$ cat src/rtl/alu_uart_ctrl_if.sv
// Signal bundle between the command sequencer, the UART rx/tx pair and the ALU.
// The slave side is the sequencer; the master side drives received bytes and tx completion.
interface alu_uart_ctrl_if #(
    parameter int NB_DATA = 8,
    parameter int NB_OP   = 6
);
    logic [NB_DATA-1:0] i_rx_data;
    logic               i_rx_done;
    logic               i_tx_done;
    logic [NB_DATA-1:0] i_alu_result;
    logic [NB_DATA-1:0] o_data_a;
    logic [NB_DATA-1:0] o_data_b;
    logic [NB_OP-1:0]   o_op;
    logic [NB_DATA-1:0] o_tx_data;
    logic               o_tx_start;
    logic               o_busy;
    logic               o_timeout;

    modport slave (
        input  i_rx_data, i_rx_done, i_tx_done, i_alu_result,
        output o_data_a, o_data_b, o_op, o_tx_data, o_tx_start, o_busy, o_timeout
    );

    modport master (
        output i_rx_data, i_rx_done, i_tx_done, i_alu_result,
        input  o_data_a, o_data_b, o_op, o_tx_data, o_tx_start, o_busy, o_timeout
    );
endinterface

$ cat src/rtl/alu_uart_ctrl.sv
// Collects operand A, operand B and opcode from three UART bytes, lets the ALU settle
// for one cycle on registered inputs, then hands the result to the UART transmitter.
module alu_uart_ctrl #(
    parameter int NB_DATA        = 8,
    parameter int NB_OP          = 6,
    parameter int TIMEOUT_CYCLES = 1000000
) (
    input  logic           i_clock,
    input  logic           i_reset,
    alu_uart_ctrl_if.slave bus
);
    localparam int              CNT_W    = $clog2(TIMEOUT_CYCLES);
    localparam logic [CNT_W-1:0] CNT_LAST = CNT_W'(TIMEOUT_CYCLES - 1);

    typedef enum logic [2:0] {
        S_WAIT_A,
        S_WAIT_B,
        S_WAIT_OP,
        S_EXEC,
        S_WAIT_TX
    } state_t;

    state_t             state_reg,    state_next;
    logic [CNT_W-1:0]   cnt_reg,      cnt_next;
    logic [NB_DATA-1:0] data_a_reg,   data_a_next;
    logic [NB_DATA-1:0] data_b_reg,   data_b_next;
    logic [NB_OP-1:0]   op_reg,       op_next;
    logic [NB_DATA-1:0] tx_data_reg,  tx_data_next;
    logic               tx_start_reg, tx_start_next;
    logic               timeout_reg,  timeout_next;

    always_ff @(posedge i_clock) begin
        if (i_reset) begin
            state_reg    <= S_WAIT_A;
            cnt_reg      <= '0;
            data_a_reg   <= '0;
            data_b_reg   <= '0;
            op_reg       <= '0;
            tx_data_reg  <= '0;
            tx_start_reg <= 1'b0;
            timeout_reg  <= 1'b0;
        end else begin
            state_reg    <= state_next;
            cnt_reg      <= cnt_next;
            data_a_reg   <= data_a_next;
            data_b_reg   <= data_b_next;
            op_reg       <= op_next;
            tx_data_reg  <= tx_data_next;
            tx_start_reg <= tx_start_next;
            timeout_reg  <= timeout_next;
        end
    end

    always_comb begin
        state_next    = state_reg;
        cnt_next      = cnt_reg;
        data_a_next   = data_a_reg;
        data_b_next   = data_b_reg;
        op_next       = op_reg;
        tx_data_next  = tx_data_reg;
        tx_start_next = 1'b0;
        timeout_next  = 1'b0;
        case (state_reg)
            S_WAIT_A: begin
                cnt_next = '0;
                if (bus.i_rx_done) begin
                    data_a_next = bus.i_rx_data;
                    state_next  = S_WAIT_B;
                end
            end
            S_WAIT_B: begin
                // A byte arriving in the expiry cycle still counts.
                if (bus.i_rx_done) begin
                    data_b_next = bus.i_rx_data;
                    cnt_next    = '0;
                    state_next  = S_WAIT_OP;
                end else if (cnt_reg == CNT_LAST) begin
                    cnt_next     = '0;
                    timeout_next = 1'b1;
                    state_next   = S_WAIT_A;
                end else begin
                    cnt_next = cnt_reg + 1'b1;
                end
            end
            S_WAIT_OP: begin
                if (bus.i_rx_done) begin
                    op_next    = bus.i_rx_data[NB_OP-1:0];
                    cnt_next   = '0;
                    state_next = S_EXEC;
                end else if (cnt_reg == CNT_LAST) begin
                    cnt_next     = '0;
                    timeout_next = 1'b1;
                    state_next   = S_WAIT_A;
                end else begin
                    cnt_next = cnt_reg + 1'b1;
                end
            end
            S_EXEC: begin
                tx_data_next  = bus.i_alu_result;
                tx_start_next = 1'b1;
                state_next    = S_WAIT_TX;
            end
            S_WAIT_TX: begin
                if (bus.i_tx_done) begin
                    state_next = S_WAIT_A;
                end
            end
            default: state_next = S_WAIT_A;
        endcase
    end

    assign bus.o_data_a   = data_a_reg;
    assign bus.o_data_b   = data_b_reg;
    assign bus.o_op       = op_reg;
    assign bus.o_tx_data  = tx_data_reg;
    assign bus.o_tx_start = tx_start_reg;
    assign bus.o_timeout  = timeout_reg;
    assign bus.o_busy     = (state_reg == S_EXEC) || (state_reg == S_WAIT_TX);
endmodule

$ cat src/flat_wrapper.sv
// flat-port wrapper written by rule: the top's interface ports become plain ports
module alu_uart_ctrl_flat 
#(
    parameter int NB_DATA        = 8,
    parameter int NB_OP          = 6,
    parameter int TIMEOUT_CYCLES = 1000000
)
  (i_clock, i_reset, bus_i_rx_data, bus_i_rx_done, bus_i_tx_done, bus_i_alu_result, bus_o_data_a, bus_o_data_b, bus_o_op, bus_o_tx_data, bus_o_tx_start, bus_o_busy, bus_o_timeout);
  alu_uart_ctrl_if #(.NB_DATA(NB_DATA), .NB_OP(NB_OP)) bus_i ();
  input  logic i_clock;
  input  logic i_reset;
  input wire logic [$bits(bus_i.i_rx_data)-1:0] bus_i_rx_data;
  input wire logic [$bits(bus_i.i_rx_done)-1:0] bus_i_rx_done;
  input wire logic [$bits(bus_i.i_tx_done)-1:0] bus_i_tx_done;
  input wire logic [$bits(bus_i.i_alu_result)-1:0] bus_i_alu_result;
  output wire logic [$bits(bus_i.o_data_a)-1:0] bus_o_data_a;
  output wire logic [$bits(bus_i.o_data_b)-1:0] bus_o_data_b;
  output wire logic [$bits(bus_i.o_op)-1:0] bus_o_op;
  output wire logic [$bits(bus_i.o_tx_data)-1:0] bus_o_tx_data;
  output wire logic [$bits(bus_i.o_tx_start)-1:0] bus_o_tx_start;
  output wire logic [$bits(bus_i.o_busy)-1:0] bus_o_busy;
  output wire logic [$bits(bus_i.o_timeout)-1:0] bus_o_timeout;
  assign bus_i.i_rx_data = bus_i_rx_data;
  assign bus_i.i_rx_done = bus_i_rx_done;
  assign bus_i.i_tx_done = bus_i_tx_done;
  assign bus_i.i_alu_result = bus_i_alu_result;
  assign bus_o_data_a = bus_i.o_data_a;
  assign bus_o_data_b = bus_i.o_data_b;
  assign bus_o_op = bus_i.o_op;
  assign bus_o_tx_data = bus_i.o_tx_data;
  assign bus_o_tx_start = bus_i.o_tx_start;
  assign bus_o_busy = bus_i.o_busy;
  assign bus_o_timeout = bus_i.o_timeout;
  alu_uart_ctrl #(.NB_DATA(NB_DATA), .NB_OP(NB_OP), .TIMEOUT_CYCLES(TIMEOUT_CYCLES)) u_core (.i_clock(i_clock), .i_reset(i_reset), .bus(bus_i));
endmodule
$ cat config.mk
export PLATFORM = asap7
export DESIGN_NAME = alu_uart_ctrl_flat
export DESIGN_NICKNAME = d
export VERILOG_FILES = /design/src/rtl/alu_uart_ctrl_if.sv /design/src/rtl/alu_uart_ctrl.sv /design/src/flat_wrapper.sv
export SDC_FILE = /design/constraint.sdc
export NUM_CORES = 1
export LEC_CHECK = 0
export BUFFER_PORTS_ARGS = -buffer_cell BUFx2_ASAP7_75t_R
export CAP_MARGIN = 20
export CORE_MARGIN = 1.2
export CORE_UTILIZATION = 45
export CORNER = TC
export DETAILED_ROUTE_END_ITERATION = 7
export HOLD_SLACK_MARGIN = 3.0
export PLACE_DENSITY = 0.68
export SLEW_MARGIN = 0
export SYNTH_ARGS = -nofsm -noshare
export SYNTH_HDL_FRONTEND = slang
export SYNTH_SLANG_ARGS = --single-unit
$ cat constraint.sdc
# times in ps, capacitances in fF
create_clock -name i_clock -period 440 [get_ports i_clock]
set_clock_uncertainty 15 [all_clocks]
set_input_delay 22 -clock i_clock [delete_from_list [all_inputs] [get_ports i_clock]]
set_output_delay 22 -clock i_clock [all_outputs]
set_load 5 [all_outputs]
==> results of run 1 <==
worst max-delay path, stage by stage (launching register included):
cell and delay, ps:
DFFHQNx1 92, OAI21x1 30, OR4x1 58, OR3x1 65
OR4x1 54, XOR2x2 36, AND2x2 19
timing repair:
action | in CTS | in global routing
setup buffers | 0 | 0
hold endpoints to repair | 34 | 15
endpoints found under the setup margin | 0 | 0
hold buffers | 44 | 11
power breakdown:
part           switching [W]  total (W)  internal (W)
clock network      0.0000485  0.0000846     0.0000362
registers         0.00000392   0.000161      0.000157
logic              0.0000334  0.0000641     0.0000307
kinds of logic after synthesis:
| group | count (synthesis) |
|---|---|
| simple gates | 81 |
| compound gates | 70 |
| buf+inv | 60 |
| flops | 55 |
| xor+xnor | 8 |
worst paths after layout:
| kind | from | cells after the start | end | slack, ps |
|---|---|---|---|---|
| hold / removal | bus_i_rx_data[7] | 4 | u_core.bus.o_data_b[7] | 6 |
| hold reg to reg | u_core.cnt_reg[3] | 2 | u_core.cnt_reg[3] | 48 |
| setup / recovery | u_core.state_reg[0] | 6 | u_core.cnt_reg[17] | 59 |
| setup reg to reg | u_core.state_reg[0] | 6 | u_core.cnt_reg[17] | 59 |
layout by cell type, fill, tap and decap left out, types with 6 or more instances in the layout:
master and n:
XOR2x2 6, AND2x2 9, INVx1 43, OR3x1 12, OA211x2 31, DFFHQNx1 55, AO21x1 25, OR4x1 7
AND3x1 20, NAND2x1 18, BUFx2 112, OAI21x1 9
per-stage QoR:
stage	hold WS, ps	std cells	util (%)	power (W)
2_1_floorplan	1.71	274	-	0.000212
4_1_cts	3.04	429	58.1	0.000310
3_3_place_gp	22.4	377	52.6	0.000224
5_1_grt	3.35	440	59.1	0.000318
6_report	6.49	440	59.1	0.000310
3_5_place_dp	23.1	377	52.6	0.000224
layer usage:
layer,part of all wire (%),track usage (%),vias up,wire length (µm)
M1,-,-,1131,-
M2,43,14.7,1421,284
M3,46,12.2,115,309
M4,7.5,2.09,32,50
M5,3.3,1.86,0,22
M6,0,0,0,0
M7,0,0,-,0
final cells by class:
cell class	instances	area, µm²
inverters	43	1.88
repair buffers	111	8.15
multi-input cells	159	16.1
clock buffers	6	0.802
flip-flops and latches	55	16.0
fillers	392	31.1
clock inverters	2	0.146
well taps	64	1.87
==> flow_metrics.env, run 1 <==
export IMPL_outcome="finished, final reports clean"
export IMPL_antennaDiodeCount=0
export IMPL_synthAdderAreaFrac_pct=0
export IMPL_yosysMostFrequentCell="DFFHQNx1"
export IMPL_cts_tree="built"
export IMPL_ys_seq_elements=55
export IMPL_vdd_ir_drop_max_uv=2380
export IMPL_hp_class="primary input to flip-flop"
export IMPL_synth_nets=294
export IMPL_clock_path_buffers=2
export IMPL_finalHoldViolCount=0
export IMPL_yosysTopAreaCell="DFFHQNx1"
export IMPL_start_kind="flip-flop"
export IMPL_cp_max_fo=11
export IMPL_drive_gt1_share_pct=46.3
export IMPL_ys_types=22
export IMPL_cts_buffers=5
export IMPL_critical_path_required_ps=475
export IMPL_grt_pass1_wl_mm=1.07
export IMPL_syn_to_final_growth_pct=27.2
export IMPL_pre_cts_slack_ps=64.3
export IMPL_arrival_ps=416
export IMPL_postLayoutCellArea_um2=45.0
export IMPL_slew_limit_headroom_pct=55.8
export IMPL_synth_seq_area_share_pct=45.3
export IMPL_drc=0
export IMPL_rows=32
export IMPL_route_final_wire_length_um=666
export IMPL_clk_pin_slew_ps=51
export IMPL_crit_type="flip-flop to flip-flop"
export IMPL_core_area_um2=76.0
export IMPL_largest_reg_flops=20
export IMPL_setup_slack_ps=58.9
export IMPL_die_x_um=11.3
export IMPL_syn_area_per_cell_um2=0.129
export IMPL_synth_comb_area_leader="simple AND/OR/NAND/NOR gates"
export IMPL_synth_warnings=1
export IMPL_synthArstFlopShare_pct=0
export IMPL_die_h_um=11.3
export IMPL_die_area_um2=127
export IMPL_fmax_mhz=2620
export IMPL_cp_end_kind="flip-flop"
export IMPL_tns_ps=0
export IMPL_synthCells=274
export IMPL_start_util_pct=46.5
export IMPL_cts_resized=0
export IMPL_synth_commonest_cells="DFFHQNx1 (55), INVx1 (43), OA211x2 (31)"
export IMPL_hpwl_um=461
export IMPL_num_vias=2699
export IMPL_post_dp_cell_area_um2=40.0
export IMPL_antenna_left=0
export IMPL_power_density_mw_per_mm2=6890
export IMPL_htreeDepth=2
export IMPL_grtUsageTotal_pct=6.34
export IMPL_synthFlopType="DFFHQNx1"
export IMPL_grt_ovfl_total=0
export IMPL_port_buffers=52
export IMPL_ios=53
export IMPL_grt_start_max_net_pins=33
export IMPL_cts_sinks=55
export IMPL_grt_pass1_vias=2426
export IMPL_synth_top_cell_area_share_pct=45.3
export IMPL_yosys_top_cells_area="DFFHQNx1 (45%), OA211x2 (10%), AO21x1 (6.2%)"
export IMPL_grt_setup_unrepaired="no"
export IMPL_drt_pass1_iter_count=3
export IMPL_synthSimpleGateAreaFrac_pct=21.0
export IMPL_finalNetCount=395
export IMPL_setup_viol=0
export IMPL_synth_compound_area_share_pct=20.9
export IMPL_worst_slew_pin_slew_ps=142
export IMPL_routedWlPerCell_um=1.51
export IMPL_cts_root_buf="BUFx2"
export IMPL_place_congestion=0.520
export IMPL_clk_latency_ps=60
export IMPL_vias_per_cell=6.13
export IMPL_fin_crit_sh_pct=86.6
export IMPL_p_leak_nw=41.7
export IMPL_netlist_area_um2=35.4
export IMPL_first_iter_violations=100
export IMPL_finalCriticalPeriod_ps=381
export IMPL_maxCapViolCount=0
export IMPL_synth_xor_xnor_area_share_pct=3.63
export IMPL_drv_slew=0
(Power assumes the default switching activity.)
==> run 2, diff against run 1 <==
- PLACE_DENSITY: 0.68 -> not set
- PLACE_DENSITY_LB_ADDON: not set -> 0.2
==> flow_metrics.env, run 2 (same netlist as run 1, synthesis figures left out) <==
export IMPL_finalNetCount=395
export IMPL_die_x_um=11.3
export IMPL_clock_path_buffers=2
export IMPL_maxCapViolCount=0
export IMPL_cp_end_kind="flip-flop"
export IMPL_hp_start="bus_i_rx_data[7]"
export IMPL_cp_max_fo=11
export IMPL_setup_worst_path_start="u_core.state_reg[0]"
export IMPL_drv_slew=0
export IMPL_port_buffers=52
export IMPL_finalHoldViolCount=0
export IMPL_p_int_w=0.000254
export IMPL_start_util_pct=46.5
export IMPL_num_fill_cells=401
export IMPL_pre_cts_slack_ps=66.5
export IMPL_routedWlPerCell_um=1.51
export IMPL_rows=32
export IMPL_ios=53
export IMPL_p_leak_nw=42.5
export IMPL_worst_slew_pin_slew_ps=138
export IMPL_die_h_um=11.3
export IMPL_fmax_mhz=2650
export IMPL_first_iter_violations=50
export IMPL_grt_ovfl_total=0
export IMPL_post_dp_cell_area_um2=40.0
export IMPL_grt_start_max_net_pins=29
export IMPL_finalCriticalPeriod_ps=377
export IMPL_combPwrFrac_pct=18.9
export IMPL_place_congestion=0.531
export IMPL_power_density_mw_per_mm2=7460
export IMPL_slowest_delay_ps=92
export IMPL_cp_slowest_cell="DFFHQNx1"
export IMPL_cts_root_buf="BUFx2"
export IMPL_setup_viol=0
export IMPL_core_area_um2=76.0
export IMPL_most_common_layout_cells="BUFx2 (112), DFFHQNx1 (55), INVx1 (43), OA211x2 (31), AO21x1 (25)"
export IMPL_vias_per_cell=6.15
export IMPL_total_power_w=0.000339
export IMPL_rr_startpoint="u_core.state_reg[0]"
export IMPL_drive_gt1_share_pct=46.3
export IMPL_setup_slack_ps=63.1
export IMPL_postLayoutCellArea_um2=45.5
export IMPL_grt_setup_unrepaired="no"
export IMPL_fin_crit_sh_pct=85.7
export IMPL_largest_reg_flops=20
export IMPL_clk_pin_slew_ps=50
export IMPL_clk_latency_ps=60
export IMPL_die_area_um2=127
export IMPL_arrival_ps=412
export IMPL_drt_pass1_iter_count=2
export IMPL_grtUsageTotal_pct=6.38
export IMPL_crit_top_cell="OR4x1"
export IMPL_start_kind="flip-flop"
export IMPL_postCtsSetupBuffers=0
export IMPL_cts_sinks=55
export IMPL_grt_pass1_wl_mm=1.08
export IMPL_pwr_share_seq_pct=47.4
export IMPL_syn_to_final_growth_pct=28.6
export IMPL_cts_resized=0
export IMPL_tns_ps=0
export IMPL_antennaDiodeCount=0
export IMPL_hp_class="primary input to flip-flop"
export IMPL_switching_share_pct=25.2
export IMPL_outcome="finished, final reports clean"
export IMPL_final_common_cell="BUFx2"
export IMPL_critical_path_required_ps=475
export IMPL_num_vias=2708
export IMPL_power_share_clock_pct=33.7
export IMPL_grt_pass1_vias=2515
export IMPL_hpwl_um=456
export IMPL_crit_type="flip-flop to flip-flop"
export IMPL_path_delay_family="simple AND/OR/NAND/NOR gates"
export IMPL_cts_buffers=5
export IMPL_slew_limit_headroom_pct=57.0
export IMPL_crit_chain="OAI21x1, OR4x1, OR3x1, OR4x1, XOR2x2, AND2x2"
export IMPL_cts_tree="built"
export IMPL_p_switching_w=0.0000854
export IMPL_vdd_ir_drop_max_uv=2640
export IMPL_route_final_wire_length_um=666
export IMPL_drc=0
export IMPL_whs_ps=6.87
export IMPL_htreeDepth=2
export IMPL_antenna_left=0
export IMPL_crit_buf_inv=0
[run 2: cell types whose count changed in the layout (fill, tap and decap cells not counted)]
| cell | delta |
|---|---|
| BUFx10 | +1 |
| BUFx24 | +1 |
| INVx3 | -2 |
[run 2: per-layer routing]
layer / vias up / track usage (%) / wire length (µm)
M2: 1415 / 14.5 / 270
M7: - / 0 / 0
M4: 34 / 1.89 / 53
M1: 1131 / - / -
M6: 0 / 0 / 0
M5: 0 / 2.30 / 31
M3: 128 / 12.4 / 311
[run 2: what timing repair did]
action | CTS | global route
endpoints found under the hold margin | 34 | 15
hold buffers | 44 | 11
setup endpoints to repair | 0 | 0
[run 2: power groups by stage]
stage	Clock [W]	Combinational, W	Sequential [W]
after floorplan	0	0.0000450	0.000167
after global placement	0	0.0000557	0.000168
after detailed placement	0	0.0000558	0.000168
after CTS	0.000115	0.0000626	0.000161
after global routing	0.000119	0.0000671	0.000161
final	0.000114	0.0000640	0.000161
[run 2: area by class of cell]
type	instances	area [µm²]	area share (%)
Clock buffer	8	1.44	3.17
Inverter	43	1.88	4.14
Multi-Input combinational cell	159	16.1	35.4
Sequential cell	55	16.0	35.3
Tap cell	64	1.87	4.10
Timing Repair Buffer	111	8.15	17.9
[run 2: tightest hold or removal path, stage by stage]
cell     delay, ps
BUFx2           15
BUFx2           17
BUFx2           18
OA211x2         30
[run 2: path summary, 6_finish.rpt]
check,to,slack [ps],cells past startpoint
worst max-delay path,u_core.cnt_reg[17],63,6
worst min-delay path,u_core.bus.o_data_a[7],7,4
worst min register to register,u_core.cnt_reg[3],48,2
worst max register to register,u_core.cnt_reg[17],63,6
[run 2: per-stage QoR]
stage | util, % | cells
final | 59.8 | 440
after floorplan | - | 274
after CTS | 58.7 | 429
after global routing | 59.8 | 440
after detailed placement | 52.6 | 377
after global placement | 52.6 | 377
==> run 3, diff against run 2 <==
- ABC_AREA: not set -> 1
==> flow_metrics.env, run 3 <==
export IMPL_grtUsageTotal_pct=6.43
export IMPL_synth_warnings=1
export IMPL_drive_gt1_share_pct=46.8
export IMPL_place_congestion=0.543
export IMPL_worst_slew_pin_slew_ps=216
export IMPL_drt_pass1_iter_count=2
export IMPL_cts_buffers=5
export IMPL_core_area_um2=86.3
export IMPL_most_common_layout_cells="BUFx2 (112), INVx1 (59), DFFHQNx1 (55), NAND2x1 (41), OA21x2 (30)"
export IMPL_num_fill_cells=451
export IMPL_top_layer_used="M5"
export IMPL_antenna_left=0
export IMPL_synthCells=317
export IMPL_route_final_wire_length_um=725
export IMPL_start_kind="flip-flop"
export IMPL_drv_slew=0
export IMPL_grt_pass1_vias=2823
export IMPL_ys_seq_elements=55
export IMPL_total_power_w=0.000314
export IMPL_yosysMostFrequentCell="INVx1"
export IMPL_drc=0
export IMPL_die_x_um=11.9
export IMPL_final_common_cell="BUFx2"
export IMPL_crit_type="flip-flop to output pin"
export IMPL_netlist_area_um2=40.5
export IMPL_tns_ps=0
export IMPL_vdd_ir_drop_max_uv=1890
export IMPL_grt_start_max_net_pins=35
export IMPL_clk_pin_slew_ps=51
export IMPL_clk_latency_ps=59
export IMPL_synth_commonest_cells="INVx1 (59), DFFHQNx1 (55), NAND2x1 (41)"
export IMPL_finalCriticalPeriod_ps=341
export IMPL_largest_reg_flops=20
export IMPL_vias_per_cell=5.89
export IMPL_yosysTopAreaCell="DFFHQNx1"
export IMPL_syn_area_per_cell_um2=0.128
export IMPL_arrival_ps=304
export IMPL_synth_seq_area_share_pct=39.6
export IMPL_hp_class="primary input to flip-flop"
export IMPL_finalHoldViolCount=0
export IMPL_yosys_top_cells_area="DFFHQNx1 (40%), NAND2x1 (8.9%), OA21x2 (7.6%)"
export IMPL_first_iter_violations=9
export IMPL_ys_types=31
export IMPL_num_vias=2892
export IMPL_grt_pass1_wl_mm=1.21
export IMPL_synthArstFlopShare_pct=0
export IMPL_p_leak_nw=47.1
export IMPL_fin_crit_sh_pct=77.4
export IMPL_critical_path_required_ps=403
export IMPL_finalNetCount=442
export IMPL_setup_viol=0
export IMPL_ios=53
export IMPL_cts_sinks=55
export IMPL_cts_tree="built"
export IMPL_grt_setup_unrepaired="no"
export IMPL_maxCapViolCount=0
export IMPL_regArea_um2=16.0
export IMPL_antennaDiodeCount=0
export IMPL_htreeDepth=2
export IMPL_start_util_pct=46.9
export IMPL_dr_wl_m3_um=342
export IMPL_wl_m4_um=60
export IMPL_wl_m2_um=293
export IMPL_outcome="finished, final reports clean"
export IMPL_cts_root_buf="BUFx2"
export IMPL_cp_end_kind="output pin"
export IMPL_fmax_mhz=2940
export IMPL_multi_input_area_um2=20.7
export IMPL_synth_top_cell_area_share_pct=39.6
export IMPL_routedWlPerCell_um=1.48
export IMPL_rows=34
export IMPL_synth_nets=337
export IMPL_grt_ovfl_total=0
export IMPL_die_h_um=11.9
export IMPL_power_density_mw_per_mm2=6200
export IMPL_synthFlopType="DFFHQNx1"
export IMPL_die_area_um2=141
export IMPL_hpwl_um=525
export IMPL_postCtsSetupBuffers=0
export IMPL_syn_to_final_growth_pct=25.0
export IMPL_clock_path_buffers=2
export IMPL_slew_limit_headroom_pct=32.6
export IMPL_cp_max_fo=9
export IMPL_port_buffers=52
[run 3: cell count changes after synthesis, sizes merged, moves of 5 or more]
cell | previous run | this run
OR3 | 12 | 3
NAND3 | 1 | 10
OA211 | 31 | 17
BUF | 17 | 9
OAI21 | 9 | 3
OR4 | 7 | 2
NOR2 | 3 | 26
INV | 43 | 65
AO21 | 25 | 8
AOI21 | 1 | 6
OA21 | 4 | 30
NAND2 | 18 | 42
NOR3 | 0 | 5
[run 3: layout make-up]
class                   instances  share of cell area [%]
clock buffers                   8                    2.13
inverters                      65                    5.90
multi-input cells             188                    40.9
flip-flops and latches         55                    31.7
well taps                      68                    3.92
repair buffers                107                    15.4
[run 3: logic make-up (layout without fill, tap and decap cells)]
| logic type | Yosys count | after routing | synth area share (%) |
|---|---|---|---|
| compound gates | 64 | 64 | 16.8 |
| xor+xnor | 4 | 4 | 1.58 |
| flops | 55 | 55 | 39.6 |
| buf+inv | 74 | 180 | 9.22 |
| simple gates | 120 | 120 | 32.8 |
[run 3: worst max-delay path, stage by stage (launching register included)]
cell      delay, ps
DFFHQNx1         73
INVx2            22
AND3x1           51
INVx1            45
NAND2x1          20
BUFx2            31
[run 3: per-stage QoR]
step | util, % | hold WS (ps) | instances | worst slack [ps] | cell area [µm²]
after CTS | 58.6 | 3.25 | 490 | 97.0 | 50.5
after global routing | 58.7 | 4.77 | 491 | 82.3 | 50.6
after global placement | 52.9 | 28.0 | 429 | 133 | 45.6
after floorplan | - | 4.16 | 317 | 164 | 40.5
final | 58.7 | 7.74 | 491 | 99.5 | 50.6
after detailed placement | 52.9 | 27.7 | 429 | 129 | 45.6
[run 3: path summary, 6_finish.rpt]
check                      startpoint                  end  slack [ps]  cells past startpoint
setup / recovery  u_core.state_reg[0]           bus_o_busy          99                      5
hold / removal          bus_i_rx_done  u_core.state_reg[1]           8                      5
setup reg to reg    u_core.cnt_reg[1]   u_core.cnt_reg[18]         123                      9
hold reg to reg     u_core.cnt_reg[3]    u_core.cnt_reg[3]          52                      2
[run 3: report_power, final]
part | internal, W | switching, W
Clock | 0.0000459 | 0.0000462
Combinational | 0.0000271 | 0.0000334
Sequential | 0.000157 | 0.00000460
Total | 0.000230 | 0.0000842
[run 3: routing by layer]
metal | up-vias | track usage, %
M1 | 1215 | -
M2 | 1525 | 14.3
M3 | 123 | 13.2
M4 | 29 | 1.76
M5 | 0 | 1.99
M6 | 0 | 0
M7 | - | 0
[run 3: timing repair]
action	in CTS	in global routing
resized for setup	0	0
endpoints found under the hold margin	41	1
hold buffers	53	1
